==> config.mk <==
export PLATFORM = asap7
export DESIGN_NAME = uart_rx_ctrl
export DESIGN_NICKNAME = d
export VERILOG_FILES = /design/src/rtl/uart_pkg.sv /design/src/rtl/uart_rx_fifo.sv /design/src/rtl/uart_rx_ctrl.sv
export SDC_FILE = /design/constraint.sdc
export NUM_CORES = 1
export LEC_CHECK = 0
export ABC_CLOCK_PERIOD_IN_PS = 540
export BUFFER_PORTS_ARGS = -buffer_cell BUFx4_ASAP7_75t_R
export CORE_UTILIZATION = 47
export CORNER = BC
export CTS_CLUSTER_SIZE = 14
export DETAILED_ROUTE_END_ITERATION = 6
export PLACE_DENSITY = 0.79
export SLEW_MARGIN = 20
export SYNTH_ARGS = -nofsm -noshare
export SYNTH_HDL_FRONTEND = slang
export SYNTH_SLANG_ARGS = --single-unit
==> constraint.sdc <==
# times in ps, capacitances in fF
create_clock -name clk -period 540 [get_ports clk]
set_input_delay 108 -clock clk [delete_from_list [all_inputs] [get_ports clk]]
set_output_delay 108 -clock clk [all_outputs]
set_load 1 [all_outputs]
==> src/rtl/uart_pkg.sv <==
`default_nettype none
// ============================================================================
// Module   : uart_pkg
// Brief    : Shared constants, state encoding and helpers for the UART
//            receive controller slice.
// Revision : 1.0 - initial release
// ============================================================================
package uart_pkg;

    // Controller state encoding (explicit 2-bit width)
    localparam logic [1:0] ST_OFF   = 2'd0;
    localparam logic [1:0] ST_RXRST = 2'd1;
    localparam logic [1:0] ST_RUN   = 2'd2;

    // Legal character sizes and the smallest usable baud divisor
    localparam int CHAR_MIN = 5;
    localparam int CHAR_MAX = 8;
    localparam int DIV_MIN  = 2;

    // 100 MHz system clock / 115200 baud
    localparam int CLK_DIV_DEFAULT = 868;

    // True when a requested character size is one the receiver supports
    function automatic logic size_ok(input logic [3:0] s);
        return (s >= 4'(CHAR_MIN)) && (s <= 4'(CHAR_MAX));
    endfunction

endpackage : uart_pkg
`default_nettype wire

==> src/rtl/uart_rx_fifo.sv <==
`default_nettype none
// ============================================================================
// Module   : uart_rx_fifo
// Brief    : Synchronous show-ahead FIFO with push, pop, flush and occupancy.
//            A push into a full FIFO is accepted only alongside a pop.
// Revision : 1.0 - initial release
// ============================================================================
module uart_rx_fifo #(
    parameter int DEPTH = 8,
    parameter int WIDTH = 8
) (
    input  logic                     clk,
    input  logic                     rst,
    input  logic                     i_push,
    input  logic [WIDTH-1:0]         i_wdata,
    input  logic                     i_pop,
    input  logic                     i_flush,
    output logic [WIDTH-1:0]         o_rdata,
    output logic [$clog2(DEPTH):0]   o_count,
    output logic                     o_full,
    output logic                     o_empty
);

    localparam int c_AW = $clog2(DEPTH);

    logic [WIDTH-1:0] r_mem [DEPTH];
    logic [c_AW-1:0]  r_wr_ptr;
    logic [c_AW-1:0]  r_rd_ptr;
    logic [c_AW:0]    r_count;
    logic             w_do_push;
    logic             w_do_pop;

    assign o_full    = (r_count == (c_AW+1)'(DEPTH));
    assign o_empty   = (r_count == '0);
    assign o_count   = r_count;
    assign o_rdata   = r_mem[r_rd_ptr];
    // A full FIFO still takes a push when the head leaves in the same cycle
    assign w_do_push = i_push && (!o_full || i_pop);
    assign w_do_pop  = i_pop && !o_empty;

    // Storage write; flush discards any same-cycle push
    always_ff @(posedge clk) begin
        if (w_do_push && !i_flush) begin
            r_mem[r_wr_ptr] <= i_wdata;
        end
    end

    // Pointers and occupancy; power-of-two depth lets the pointers wrap naturally
    always_ff @(posedge clk) begin
        if (rst || i_flush) begin
            r_wr_ptr <= '0;
            r_rd_ptr <= '0;
            r_count  <= '0;
        end else begin
            if (w_do_push) r_wr_ptr <= r_wr_ptr + c_AW'(1);
            if (w_do_pop)  r_rd_ptr <= r_rd_ptr + c_AW'(1);
            r_count <= r_count + (c_AW+1)'(w_do_push) - (c_AW+1)'(w_do_pop);
        end
    end

endmodule : uart_rx_fifo
`default_nettype wire

==> src/rtl/uart_rx_ctrl.sv <==
`default_nettype none
// ============================================================================
// Module   : uart_rx_ctrl
// Brief    : Sequences a uart_receiver: baud clock generation, receiver
//            reset/enable, character capture into a show-ahead FIFO, sticky
//            overflow and a config/pop interface.
// Revision : 1.0 - initial release
// ============================================================================
module uart_rx_ctrl
    import uart_pkg::*;
#(
    parameter int CLK_DIV    = CLK_DIV_DEFAULT,
    parameter int FIFO_DEPTH = 8,
    parameter int DIV_W      = 16
) (
    input  logic                          clk,
    input  logic                          rst,
    input  logic                          cfg_wr,
    input  logic                          cfg_en,
    input  logic                          cfg_flush,
    input  logic [DIV_W-1:0]              cfg_div,
    input  logic [3:0]                    cfg_char_size,
    output logic                          cfg_err,
    input  logic                          rd_en,
    output logic                          rd_valid,
    output logic [7:0]                    rd_data,
    output logic [$clog2(FIFO_DEPTH):0]   fifo_count,
    output logic                          overflow,
    input  logic                          ovf_clr,
    output logic                          rx_baud,
    output logic                          rx_rst,
    output logic                          rx_en,
    output logic [3:0]                    rx_char_size,
    input  logic                          rx_rdy,
    input  logic [7:0]                    rx_data
);

    logic [1:0]       r_state;
    logic             r_wraps;
    logic [DIV_W-1:0] r_div;
    logic [DIV_W-1:0] r_div_act;
    logic [DIV_W-1:0] r_cnt;
    logic             r_baud;
    logic [3:0]       r_char_size;
    logic             r_cfg_err;
    logic             r_rdy_q;
    logic             r_armed;
    logic             r_overflow;

    logic             w_cfg_ok;
    logic             w_flush;
    logic [DIV_W-1:0] w_div_in;
    logic             w_wrap;
    logic             w_push_evt;
    logic             w_pop;
    logic             w_full;
    logic             w_empty;
    logic             w_ovf_evt;
    logic [7:0]       w_mask;

    assign w_cfg_ok   = cfg_wr && size_ok(cfg_char_size);
    assign w_flush    = w_cfg_ok && cfg_flush;
    assign w_div_in   = (cfg_div < DIV_W'(DIV_MIN)) ? DIV_W'(DIV_MIN) : cfg_div;
    assign w_wrap     = (r_cnt == r_div_act - DIV_W'(1));
    // Only a rising rdy that follows a low seen while running is a new character
    assign w_push_evt = (r_state == ST_RUN) && r_armed && rx_rdy && !r_rdy_q;
    assign w_pop      = rd_en && !w_empty;
    assign w_ovf_evt  = w_push_evt && w_full && !rd_en && !w_flush;

    // Keep only the bits of the current character; higher bits may be stale
    always_comb begin
        w_mask = '0;
        for (int i = 0; i < 8; i++) begin
            w_mask[i] = (4'(i) < r_char_size);
        end
    end

    // Baud counter; the active divisor only changes at a wrap so no period is cut short
    always_ff @(posedge clk) begin
        if (rst) begin
            r_cnt     <= '0;
            r_div_act <= DIV_W'(CLK_DIV);
            r_baud    <= 1'b0;
        end else begin
            if (w_wrap) begin
                r_cnt     <= '0;
                r_div_act <= r_div;
            end else begin
                r_cnt <= r_cnt + DIV_W'(1);
            end
            r_baud <= (r_cnt < (r_div_act >> 1));
        end
    end

    // Configuration latch and reject pulse
    always_ff @(posedge clk) begin
        if (rst) begin
            r_div       <= DIV_W'(CLK_DIV);
            r_char_size <= 4'd8;
            r_cfg_err   <= 1'b0;
        end else begin
            r_cfg_err <= cfg_wr && !size_ok(cfg_char_size);
            if (w_cfg_ok) begin
                r_div       <= w_div_in;
                r_char_size <= cfg_char_size;
            end
        end
    end

    // Control FSM; the receiver sees rst only on baud edges, so hold it over two wraps
    always_ff @(posedge clk) begin
        if (rst) begin
            r_state <= ST_OFF;
            r_wraps <= 1'b0;
        end else if (w_cfg_ok) begin
            r_state <= cfg_en ? ST_RXRST : ST_OFF;
            r_wraps <= 1'b0;
        end else begin
            case (r_state)
                ST_OFF: r_state <= ST_OFF;
                ST_RXRST: begin
                    if (w_wrap) begin
                        if (r_wraps) begin
                            r_state <= ST_RUN;
                            r_wraps <= 1'b0;
                        end else begin
                            r_wraps <= 1'b1;
                        end
                    end
                end
                ST_RUN:  r_state <= ST_RUN;
                default: r_state <= ST_OFF;
            endcase
        end
    end

    // rdy edge tracking and arming; arming is dropped outside RUN so no partial frame lands
    always_ff @(posedge clk) begin
        if (rst) begin
            r_rdy_q <= 1'b1;
            r_armed <= 1'b0;
        end else begin
            r_rdy_q <= rx_rdy;
            if (r_state != ST_RUN) begin
                r_armed <= 1'b0;
            end else if (!rx_rdy) begin
                r_armed <= 1'b1;
            end else if (w_push_evt) begin
                r_armed <= 1'b0;
            end
        end
    end

    // Sticky overflow; a same-cycle drop beats the clear
    always_ff @(posedge clk) begin
        if (rst) begin
            r_overflow <= 1'b0;
        end else if (w_ovf_evt) begin
            r_overflow <= 1'b1;
        end else if (ovf_clr) begin
            r_overflow <= 1'b0;
        end
    end

    uart_rx_fifo #(
        .DEPTH (FIFO_DEPTH),
        .WIDTH (8)
    ) u_fifo (
        .clk     (clk),
        .rst     (rst),
        .i_push  (w_push_evt && !w_flush),
        .i_wdata (rx_data & w_mask),
        .i_pop   (w_pop),
        .i_flush (w_flush),
        .o_rdata (rd_data),
        .o_count (fifo_count),
        .o_full  (w_full),
        .o_empty (w_empty)
    );

    assign rd_valid     = !w_empty;
    assign overflow     = r_overflow;
    assign cfg_err      = r_cfg_err;
    assign rx_baud      = r_baud;
    assign rx_rst       = (r_state != ST_RUN);
    assign rx_en        = (r_state == ST_RUN);
    assign rx_char_size = r_char_size;

endmodule : uart_rx_ctrl
`default_nettype wire

## Word-level counts from Yosys, hierarchy flattened

Memories as Yosys holds them, arrays and structs flattened. A register that Yosys moved wholly into a read port is not among the register bits.
Cells that the tools add are included.

- Muxes and demuxes: 15
- Equality and inequality tests: 8
- Reductions and logical operators: 30
- Bitwise gates (word level): 1
- Add/sub/neg operators: 6
- Order comparisons: 12

Operators with widths:

| operator | number |
|---|---|
| adder 16 x 1 -> 16 bit (second input constant) | 1 |
| == test 16 bit | 1 |
| < comparator 16 x 15 -> 1 bit | 1 |
| < comparator 16 x 2 -> 1 bit (second input constant) | 1 |
| < comparator 3 x 4 -> 1 bit (first input constant) | 4 |
| 2-to-1 mux 16 bit | 1 |
| subtractor 16 x 1 -> 16 bit (second input constant) | 1 |
| logical AND 1 bit | 15 |
| bitwise AND 8 bit | 1 |
| < comparator 1 x 4 -> 1 bit (first input constant) | 2 |
| < comparator 2 x 4 -> 1 bit (first input constant) | 2 |
| 2-to-1 mux 1 bit | 8 |
| adder 3 x 1 -> 3 bit (second input constant) | 2 |
| logical NOT 1 bit | 6 |
| 2-to-1 mux 2 bit | 3 |
| 2-to-1 mux 3 bit | 2 |
| inequality test 3 bit (second input constant) | 2 |
| OR reduction 2 bit | 3 |
| adder 4 x 1 -> 4 bit | 1 |
| == test 4 bit (second input constant) | 1 |
| greater-or-equal comparator 4 x 3 -> 1 bit (second input constant) | 1 |
| less-or-equal comparator 4 bit (second input constant) | 1 |
| logical NOT 4 bit | 1 |
| one-hot mux 2 bit (2 select lines) | 1 |
| other kinds (8) | 10 |

- Output and inout bits: 22
- Register bits: 70
- RAM bits: 64
- Memories: 1

Memories:

| memory | words | bits a word | read ports | clocked after Yosys merged registers in | write ports | line | text |
|---|---|---|---|---|---|---|---|
| u_fifo.r_mem | 8 | 8 | 1 | 1 | 1 | uart_rx_fifo.sv:26 | `logic [WIDTH-1:0] r_mem [DEPTH];` |

## Longest topological paths before layout

Gate-level depths: netlist of the first run.

- Word-level depth: 10
- Depth in mapped cells: 10
- Mapped depth without buffers: 9

## By module

From an unflattened synthesis of the first run, not the netlist that was laid out.

- Cells, all modules: 845
- Area, all modules: 107.994 um2

Modules (own cells, without submodules):

| module | area each (um2) | cells an instance | instances |
|---|---|---|---|
| uart_rx_fifo | 56.570 | 448 | 1 |
| uart_rx_ctrl | 51.424 | 397 | 1 |

## Least setup slack after synthesis of the first run

OpenSTA, ideal clock, no wires.

- Kind: input to register
- Start: in cfg_char_size[3]
- End: mem u_fifo.r_mem[1][6]
- Cell stages on the path: 10
- Data required time: 524.9 ps
- Setup slack: 210.7 ps
- Arrival: 314.2 ps
- Path buffers: 3
- Cells stage by stage: INVx1 > OA211x2 > OA211x2 > BUFx2 > OR4x1 > OR2x2 > BUFx3 > BUFx2 > NAND2x1 > OA21x2

- Cells in the longest elaborated chain, start to end: 10
- Elaborated cells on any way between the ends: 11
- Those cells by class: order compare (2); mux (2); reduce/logical (7)

RTL lines:

| element | line | text |
|---|---|---|
| from (decl) | uart_rx_ctrl.sv:22 | `input logic [3:0] cfg_char_size,` |
| greater-or-equal comparator 4 x 3 -> 1 bit / less-or-equal comparator 4 bit (equally long branches) | uart_pkg.sv:25 | `return (s >= 4'(CHAR_MIN)) && (s <= 4'(CHAR_MAX));` |
| logical AND 1 bit * | uart_pkg.sv:25 |  |
| logical AND 1 bit * | uart_rx_ctrl.sv:61 | `assign w_cfg_ok = cfg_wr && size_ok(cfg_char_size);` |
| logical AND 1 bit * | uart_rx_ctrl.sv:62 | `assign w_flush = w_cfg_ok && cfg_flush;` |
| logical NOT 1 bit * | uart_rx_fifo.sv:43, uart_rx_ctrl.sv:171 |  |
| logical AND 1 bit | uart_rx_ctrl.sv:171 | `.i_push (w_push_evt && !w_flush),` |
| logical AND 1 bit | uart_rx_fifo.sv:38 | `assign w_do_push = i_push && (!o_full \|\| i_pop);` |
| logical AND 1 bit * | uart_rx_fifo.sv:43 | `if (w_do_push && !i_flush) begin` |
| 2-to-1 mux 1 bit * | uart_rx_fifo.sv:43 |  |
| 2-to-1 mux 1 bit (implied by the code) * | uart_rx_fifo.sv:44 | `r_mem[r_wr_ptr] <= i_wdata;` |
| to (decl) | uart_rx_fifo.sv:26 |  |

Mark *: on every way between the ends. The rest lies on a longest branch, timed or not.

==> flow_metrics.env, run 1 <==
export IMPL_status="complete, no violations"
export IMPL_synth_top_area_share_pct=38.5
export IMPL_die_h_um=16.9
export IMPL_coreArea_um2=216
export IMPL_sequentialPowerShare_pct=39.7
export IMPL_die_area_um2=284
export IMPL_skew_ps=5.97
export IMPL_ctsHoldBuffers=0
export IMPL_cts_resized=0
export IMPL_cp_endpoint="rd_data[1]"
export IMPL_synthXorXnorAreaFrac_pct=4.17
export IMPL_wire_per_inst_um=1.87
export IMPL_wl_um=1810
export IMPL_path_clk_slew_ps=13
export IMPL_io_pins=58
export IMPL_p_total_mw=1.02
export IMPL_p_comb_share_pct=13.0
export IMPL_yosysWarnings=1
export IMPL_synth_seq_cells=137
export IMPL_h_tree_depth=4
export IMPL_synth_seq_area_share_pct=38.5
export IMPL_synth_area_um2=104
export IMPL_hold_viol=0
export IMPL_p_per_area_nw_per_um2=8810
export IMPL_area_growth_syn_to_layout_pct=11.3
export IMPL_crit_required_ps=432
export IMPL_fin_crit_sh_pct=76.9
export IMPL_drc=0
export IMPL_cp_end_kind="primary output"
export IMPL_synth_simple_gate_area_share_pct=26.2
export IMPL_synth_comb_area_leader="simple AND/OR/NAND/NOR gates"
export IMPL_max_slew_margin_pct=46.8
export IMPL_dp_hpwl_um=1310
export IMPL_clock_latency_ps=63
export IMPL_r2r_start="r_div_act[1]"
export IMPL_synth_common_cells="DFFHQNx1 (137), NAND2x1 (119), OA21x2 (97)"
export IMPL_grt_max_degree=42
export IMPL_diodes=0
export IMPL_p_sw_share_pct=23.5
export IMPL_gp_congestion=0.545
export IMPL_worst_pin_slew_ps=170
export IMPL_worstReg2RegEnd="r_div_act[12]"
export IMPL_async_reset_ff_share_pct=0
export IMPL_clockBufferDepth=2
export IMPL_drive_above_1_share_pct=38.3
export IMPL_yosys_area_top_type="DFFHQNx1"
export IMPL_final_max_slew_viol_count=0
export IMPL_root_buffer="BUFx4"
export IMPL_p_sw_mw=0.239
export IMPL_grt_pass1_wl_um=2960
export IMPL_cts_tree="built"
export IMPL_synth_area_per_cell_um2=0.127
export IMPL_cts_buffers=17
export IMPL_num_rows=54
export IMPL_synth_compound_area_share_pct=22.8
export IMPL_antenna_left=0
export IMPL_p_clk_share_pct=47.3
export IMPL_vdd_ir_drop_max_mv=2.85
export IMPL_p_int_mw=0.779
export IMPL_crit_fanout=33
export IMPL_power_leakage_nw=82.4
export IMPL_synthAdderAreaFrac_pct=0.576
export IMPL_die_x_um=16.9
export IMPL_yosysUniqueCellTypes=39
export IMPL_rr_worst_depth=7
export IMPL_first_global_vias=6219
export IMPL_timing_final_crit_period_ps=415
export IMPL_critPathLaunchType="register"
export IMPL_gr_total_overflow=0
export IMPL_cts_setup_buffers=0
export IMPL_netlist_instances=819
export IMPL_via_per_inst=7.09
export IMPL_dr_pass1_iters=4
export IMPL_grt_usage_pct=7.98
export IMPL_cts_sinks=137
export IMPL_rsz0062_at_grt="false"
export IMPL_drtIter0Drc=159
export IMPL_setup_viol=0
export IMPL_crit_type="register to primary output"
export IMPL_fmaxAchievable_mhz=2410
export IMPL_io_buffers=57
export IMPL_cap_violations=0
export IMPL_start_util_pct=48.1
export IMPL_synth_nets=856
export IMPL_synth_most_common_cell="DFFHQNx1"
export IMPL_ys_top_cells_by_area="DFFHQNx1 (38%), NAND2x1 (10%), OA21x2 (9.5%), OA211x2 (6.1%), INVx1 (4.0%)"
export IMPL_r2r_slack_ps=224
export IMPL_cp_arrival_ps=307
export IMPL_vias=6845
export IMPL_nNetsFinal=883
export IMPL_hold_class="register to register"
export IMPL_final_setup_tns_ps=0
export IMPL_ys_flop_type="DFFHQNx1"
[registers in the layout (all words and copies together), names as in the netlist, named ones only]
| register | count |
|---|---|
| cfg_err | 1 |
| overflow | 1 |
| r_armed | 1 |
| r_cnt | 16 |
| r_div | 16 |
| r_div_act | 16 |
| r_rdy_q | 1 |
| r_state | 2 |
| r_wraps | 1 |
| rx_baud | 1 |
| rx_char_size | 4 |
| u_fifo.o_count | 4 |
| u_fifo.r_mem | 64 |
| u_fifo.r_rd_ptr | 3 |
| u_fifo.r_wr_ptr | 3 |
[stage by stage]
| stage | hold WS (ps) | cells | cell area (um2) | setup slack (ps) | utilization, % |
|---|---|---|---|---|---|
| floorplan | 39.0 | 819 | 104 | 211 | - |
| global placement | 40.1 | 935 | 109 | 187 | 50.5 |
| detailed placement | 40.5 | 935 | 109 | 183 | 50.5 |
| CTS | 40.8 | 966 | 116 | 132 | 53.6 |
| global route | 42.5 | 966 | 116 | 117 | 53.6 |
| finish | 40.9 | 966 | 116 | 125 | 53.6 |
[power by group through the flow]
stage	registers, mW	clock network (mW)	logic [mW]
global route	0.404	0.498	0.139
detailed placement	0.417	0	0.134
global placement	0.416	0	0.133
floorplan	0.415	0	0.104
CTS	0.404	0.485	0.134
finish	0.404	0.482	0.133
[worst min-delay path by stage]
stage                   from           end  slack, ps  depth (start not counted)
finish              r_div[1]  r_div_act[1]         41                          1
global route        r_div[1]  r_div_act[1]         42                          1
CTS                 r_div[1]  r_div_act[1]         41                          1
detailed placement  r_div[1]  r_div_act[1]         41                          1
global placement    r_div[1]  r_div_act[1]         40                          1
floorplan           r_div[1]  r_div_act[1]         39                          1
[cell usage in the layout, fill, tap and decap left out, types with 16 or more instances in the layout]
master    count
OR2x2        28
DFFHQNx1    137
OA21x2       97
OA211x2      54
OR3x1        38
INVx1        94
AND2x2       20
AO21x1       20
NAND2x1     119
OAI21x1      17
BUFx10       16
XNOR2x2      20
BUFx4        58
AND3x1       32
[area by class of cell]
cell class                      instances  area [um2]
Timing Repair Buffer                   59        5.99
Clock inverter                          7       0.919
Clock buffer                           24        5.70
Sequential cell                       137        39.9
Inverter                               94        4.11
Fill cell                            1073         100
Tap cell                              108        3.15
Multi-Input combinational cell        537        55.8
[worst max-delay path, cell delays in order, from the launching register on]
cell and delay [ps]:
DFFHQNx1 36, BUFx3 32, INVx1 58, OA211x2 50
OR3x1 22, OA21x2 14, BUFx4 19
[metal layers]
layer | part of all wire [%] | up-vias | wire, um | global-route usage [%]
M1 | - | 2810 | - | -
M4 | 6.4 | 43 | 115 | 2.31
M7 | 0 | - | 0 | 0
M2 | 42 | 3756 | 751 | 18.5
M3 | 49 | 236 | 893 | 15.8
M6 | 0 | 0 | 0 | 0
M5 | 2.5 | 0 | 46 | 2.22
[cells by family after synthesis]
family,Yosys count
and+or+nand+nor,293
adders and majority gates,4
DFF,137
AOI/OAI and AO/OA,213
xor gates and xnor gates,27
buffers and inverters,145
(Power assumes the default switching activity.)
==> run 2, diff against run 1 <==
Settings changed: ABC_CLOCK_PERIOD_IN_PS 540 to 385.
Clock period 540 ps to 385 ps, I/O delays scaled along.
==> run 2 against run 1 <==
Effect of this change: register-to-register slack got worse by 150 ps; clock power rose by 32%; first-iteration DRC count rose by 6.9%; highest routed layer unchanged; via count fell by 0.95%; largest power group unchanged; worst setup slack got worse by 75 ps; utilization fell by 0.10 points; sequential share of layout area rose by 0.066 points; combinational power rose by 41%.
==> flow_metrics.env, run 2 (synthesis gave the netlist of run 1 again) <==
export IMPL_clock_latency_ps=63
export IMPL_via_per_inst=7.00
export IMPL_r2r_slack_ps=72
export IMPL_first_global_vias=6314
export IMPL_cts_sinks=137
export IMPL_gr_total_overflow=0
export IMPL_status="complete, no violations"
export IMPL_drive_above_1_share_pct=38.5
export IMPL_skew_ps=5.14
export IMPL_gp_congestion=0.559
export IMPL_die_h_um=16.9
export IMPL_num_rows=54
export IMPL_r2r_start="r_div_act[2]"
export IMPL_wl_um=1820
export IMPL_worstReg2RegEnd="r_div_act[14]"
export IMPL_dr_pass1_iters=4
export IMPL_min_from="cfg_en"
export IMPL_die_x_um=16.9
export IMPL_start_util_pct=48.1
export IMPL_wire_per_inst_um=1.88
export IMPL_fin_ws_ps=49.7
export IMPL_rr_worst_depth=7
export IMPL_cp_end_kind="primary output"
export IMPL_fin_crit_sh_pct=87.1
export IMPL_root_buffer="BUFx4"
export IMPL_io_pins=58
export IMPL_final_cell_mix="DFFHQNx1 (137), NAND2x1 (119), OA21x2 (97), INVx1 (94), BUFx4 (58)"
export IMPL_post_route_util_pct=53.5
export IMPL_path_clk_slew_ps=12
export IMPL_vias=6780
export IMPL_clockBufferDepth=2
export IMPL_cts_buffers=17
export IMPL_crit_required_ps=308
export IMPL_cap_violations=0
export IMPL_timing_final_crit_period_ps=335
export IMPL_holdPathStages=2
export IMPL_dp_slack_ps=58.6
export IMPL_coreArea_um2=216
export IMPL_largest_reg_flops=64
export IMPL_power_leakage_nw=82.1
export IMPL_crit_fanout=41
export IMPL_grt_pass1_wl_um=2950
export IMPL_grt_usage_pct=7.99
export IMPL_ctsHoldBuffers=0
export IMPL_post_place_cells=937
export IMPL_worst_pin_slew_ps=139
export IMPL_h_tree_depth=4
export IMPL_critPathLaunchType="register"
export IMPL_cts_tree="built"
export IMPL_crit_type="register to primary output"
export IMPL_nNetsFinal=885
export IMPL_layout_commonest_cell="DFFHQNx1"
export IMPL_final_cells=968
export IMPL_rsz0062_at_grt="false"
export IMPL_io_buffers=57
export IMPL_cts_resized=0
export IMPL_final_max_slew_viol_count=0
export IMPL_vdd_ir_drop_max_mv=3.88
export IMPL_hold_viol=0
export IMPL_dp_hpwl_um=1330
export IMPL_p_per_area_nw_per_um2=12100
export IMPL_setup_viol=0
export IMPL_drc=0
export IMPL_cp_arrival_ps=258
export IMPL_die_area_um2=284
export IMPL_diodes=0
export IMPL_max_slew_margin_pct=56.6
export IMPL_grt_max_degree=42
export IMPL_drtIter0Drc=170
export IMPL_hold_class="primary input to register"
export IMPL_antenna_left=0
export IMPL_fmaxAchievable_mhz=2980
export IMPL_hold_end="r_state[0]"
export IMPL_largest_register="u_fifo.r_mem"
export IMPL_final_setup_tns_ps=0
export IMPL_cts_setup_buffers=0
export IMPL_p_total_mw=1.39
export IMPL_area_growth_syn_to_layout_pct=11.1
-- run 2: metal layers --
layer	vias up	global-route usage (%)	wire length (um)
M3	295	16.4	919
M5	0	1.85	39
M1	2814	-	-
M4	41	2.65	131
M2	3630	17.9	727
M6	0	0	0
M7	-	0	0
-- run 2: critical path: stages, from the launching register on --
cell      delay (ps)
DFFHQNx1          36
BUFx3             34
INVx1             30
OA211x2           39
AO21x1            17
OA21x2            18
BUFx4             18
-- run 2: layout make-up --
class | count | area (um2)
Fill cell | 1084 | 100
Clock inverter | 5 | 0.656
Clock buffer | 26 | 5.57
Sequential cell | 137 | 39.9
Multi-Input combinational cell | 537 | 55.8
Timing Repair Buffer | 61 | 6.17
Tap cell | 108 | 3.15
Inverter | 94 | 4.11
-- run 2: power breakdown --
| part | switching (mW) | internal, mW |
|---|---|---|
| Clock | 0.222 | 0.413 |
| Sequential | 0.0110 | 0.556 |
| Combinational | 0.0876 | 0.0998 |
| Total | 0.321 | 1.07 |
-- run 2: per-stage QoR --
step	cell area, um2	hold WS, ps
2_1_floorplan	104	39.0
3_3_place_gp	109	39.9
3_5_place_dp	109	40.7
4_1_cts	115	33.2
5_1_grt	115	32.4
6_report	115	34.4
-- run 2: how the worst max path moves through the flow --
stage	slack, ps	start	cells past startpoint	to
2_1_floorplan	87	cfg_char_size[3]	10	u_fifo.r_mem[1][6]
3_3_place_gp	64	cfg_char_size[3]	8	u_fifo.r_mem[7][3]
3_5_place_dp	59	cfg_char_size[3]	8	u_fifo.r_mem[7][5]
4_1_cts	40	register	6	rd_data[5]
5_1_grt	37	register	6	rd_data[2]
6_report	50	register	6	rd_data[5]
==> run 3, diff against run 2 <==
Settings changed: CTS_BUF_LIST set to BUFx16f_ASAP7_75t_R.
==> run 3 against run 2 <==
Effect of this change: flip-flop and latch count is the same; first-iteration DRC count grew 13%; cell area grew 1.0%; clock power grew 17%; power grew 7.8%; fmax grew 4.8%; die area is the same; worst setup slack gained 16 ps; critical path depth is the same; global-route usage is essentially flat; non-clock buffer count is the same; largest cell class unchanged.
==> flow_metrics.env, run 3 (synthesis gave the netlist of run 1 again) <==
export IMPL_status="complete, no violations"
export IMPL_final_cell_mix="DFFHQNx1 (137), NAND2x1 (119), OA21x2 (97), INVx1 (95), BUFx4 (57)"
export IMPL_skew_ps=6.76
export IMPL_worstPathCellList="BUFx3, INVx1, OA211x2, AO21x1, OA21x2, BUFx4"
export IMPL_placed_cell_area_um2=109
export IMPL_num_rows=54
export IMPL_cts_setup_buffers=0
export IMPL_grt_pass1_wl_um=2960
export IMPL_drive_above_1_share_pct=38.4
export IMPL_crit_fanout=41
export IMPL_dr_pass1_iters=4
export IMPL_cts_resized=0
export IMPL_largest_reg_flops=64
export IMPL_crit_required_ps=308
export IMPL_cts_tree="built"
export IMPL_ctsHoldBuffers=0
export IMPL_p_sw_share_pct=23.7
export IMPL_cpPeakStageDelay_ps=39
export IMPL_start_util_pct=48.1
export IMPL_die_h_um=16.9
export IMPL_wl_m3_um=919
export IMPL_io_buffers=57
export IMPL_top_layer="M5"
export IMPL_power_leakage_nw=83.5
export IMPL_root_buffer="BUFx16f"
export IMPL_p_per_area_nw_per_um2=12900
export IMPL_vdd_ir_drop_max_mv=4.96
export IMPL_final_cells=968
export IMPL_wl_um=1840
export IMPL_p_comb_share_pct=12.5
export IMPL_timing_final_crit_period_ps=320
export IMPL_p_total_mw=1.50
export IMPL_grt_max_degree=42
export IMPL_cp_arrival_ps=243
export IMPL_clockBufferDepth=2
export IMPL_area_growth_syn_to_layout_pct=12.2
export IMPL_critPathLaunchType="register"
export IMPL_crit_type="register to primary output"
export IMPL_diodes=0
export IMPL_cts_sinks=137
export IMPL_hold_viol=0
export IMPL_cp_end_kind="primary output"
export IMPL_p_clk_share_pct=49.4
export IMPL_cts_buffers=17
export IMPL_hold_slack_ps=37.4
export IMPL_wire_per_inst_um=1.90
export IMPL_wl_m2_um=752
export IMPL_sequentialPowerShare_pct=38.0
export IMPL_clock_latency_ps=47
export IMPL_grt_usage_pct=8.03
export IMPL_path_clk_slew_ps=9
export IMPL_vias=6815
export IMPL_drc=0
export IMPL_p_sw_mw=0.355
export IMPL_cap_violations=0
export IMPL_setup_viol=0
export IMPL_p_int_mw=1.14
export IMPL_io_pins=58
export IMPL_gr_total_overflow=0
export IMPL_drtIter0Drc=192
export IMPL_via_per_inst=7.04
export IMPL_antenna_left=0
export IMPL_fmaxAchievable_mhz=3130
export IMPL_rsz0062_at_grt="false"
export IMPL_hold_class="register to register"
export IMPL_first_global_vias=6303
export IMPL_die_area_um2=284
export IMPL_design_area_um2=117
export IMPL_dp_hpwl_um=1330
export IMPL_fin_crit_sh_pct=83.1
export IMPL_layout_commonest_cell="DFFHQNx1"
export IMPL_wl_m4_um=117
export IMPL_max_slew_margin_pct=57.1
export IMPL_largest_register="u_fifo.r_mem"
export IMPL_worst_pin_slew_ps=137
export IMPL_h_tree_depth=4
export IMPL_die_x_um=16.9
export IMPL_coreArea_um2=216
export IMPL_final_max_slew_viol_count=0
export IMPL_final_setup_tns_ps=0
export IMPL_gp_congestion=0.559
export IMPL_cp_slowest_cell="OA211x2"
export IMPL_nNetsFinal=885
export IMPL_post_place_cells=937
==> run 3: changes by cell type in the layout (fill, tap and decap cells not counted) <==
cell / before / now
BUFx4: 58 / 57
BUFx2: 1 / 0
INVx2: 0 / 5
BUFx4f: 3 / 0
BUFx12: 2 / 0
BUFx10: 16 / 0
BUFx16f: 0 / 20
BUFx24: 3 / 0
INVx1: 94 / 95
==> run 3: routing by layer <==
layer,up-vias,track usage [%]
M7,-,0
M6,0,0
M5,0,2.14
M4,49,2.48
M3,276,16.4
M2,3676,18.0
M1,2814,-
==> run 3: path summary, 6_finish.rpt <==
| check | start | to | slack (ps) | cells past startpoint |
|---|---|---|---|---|
| worst max register to register | r_div_act[2] | r_div_act[7] | 68 | 7 |
| worst min register to register | r_div[1] | r_div_act[1] | 37 | 1 |
| worst min-delay path | r_div[1] | r_div_act[1] | 37 | 1 |
| worst max-delay path | register | rd_data[5] | 65 | 6 |
==> run 3: layout make-up <==
class | instances | area, um2
clock buffers | 20 | 6.42
multi-input cells | 537 | 55.8
repair buffers | 61 | 6.17
clock inverters | 11 | 0.991
well taps | 108 | 3.15
fillers | 1062 | 99.2
inverters | 94 | 4.11
flip-flops and latches | 137 | 39.9
==> run 3: power groups by stage <==
stage / Combinational [mW] / Clock [mW] / Sequential (mW)
final: 0.188 / 0.741 / 0.570
after floorplan: 0.146 / 0 / 0.582
after global placement: 0.187 / 0 / 0.584
after detailed placement: 0.189 / 0 / 0.584
after global routing: 0.196 / 0.763 / 0.569
after CTS: 0.189 / 0.744 / 0.570
==> run 3: metrics by stage <==
stage,worst slack [ps],utilization [%]
detailed placement,58.6,50.6
finish,65.2,54.0
CTS,55.5,54.0
global placement,63.8,50.6
floorplan,86.7,-
global route,54.5,54.0
==> run 3: critical path, delay by kind of cell, from the launching register on <==
family	cells	cell delay, ps
AO/OA/AOI/OAI	3	74
buffers and inverters	3	82
flip-flops	1	35
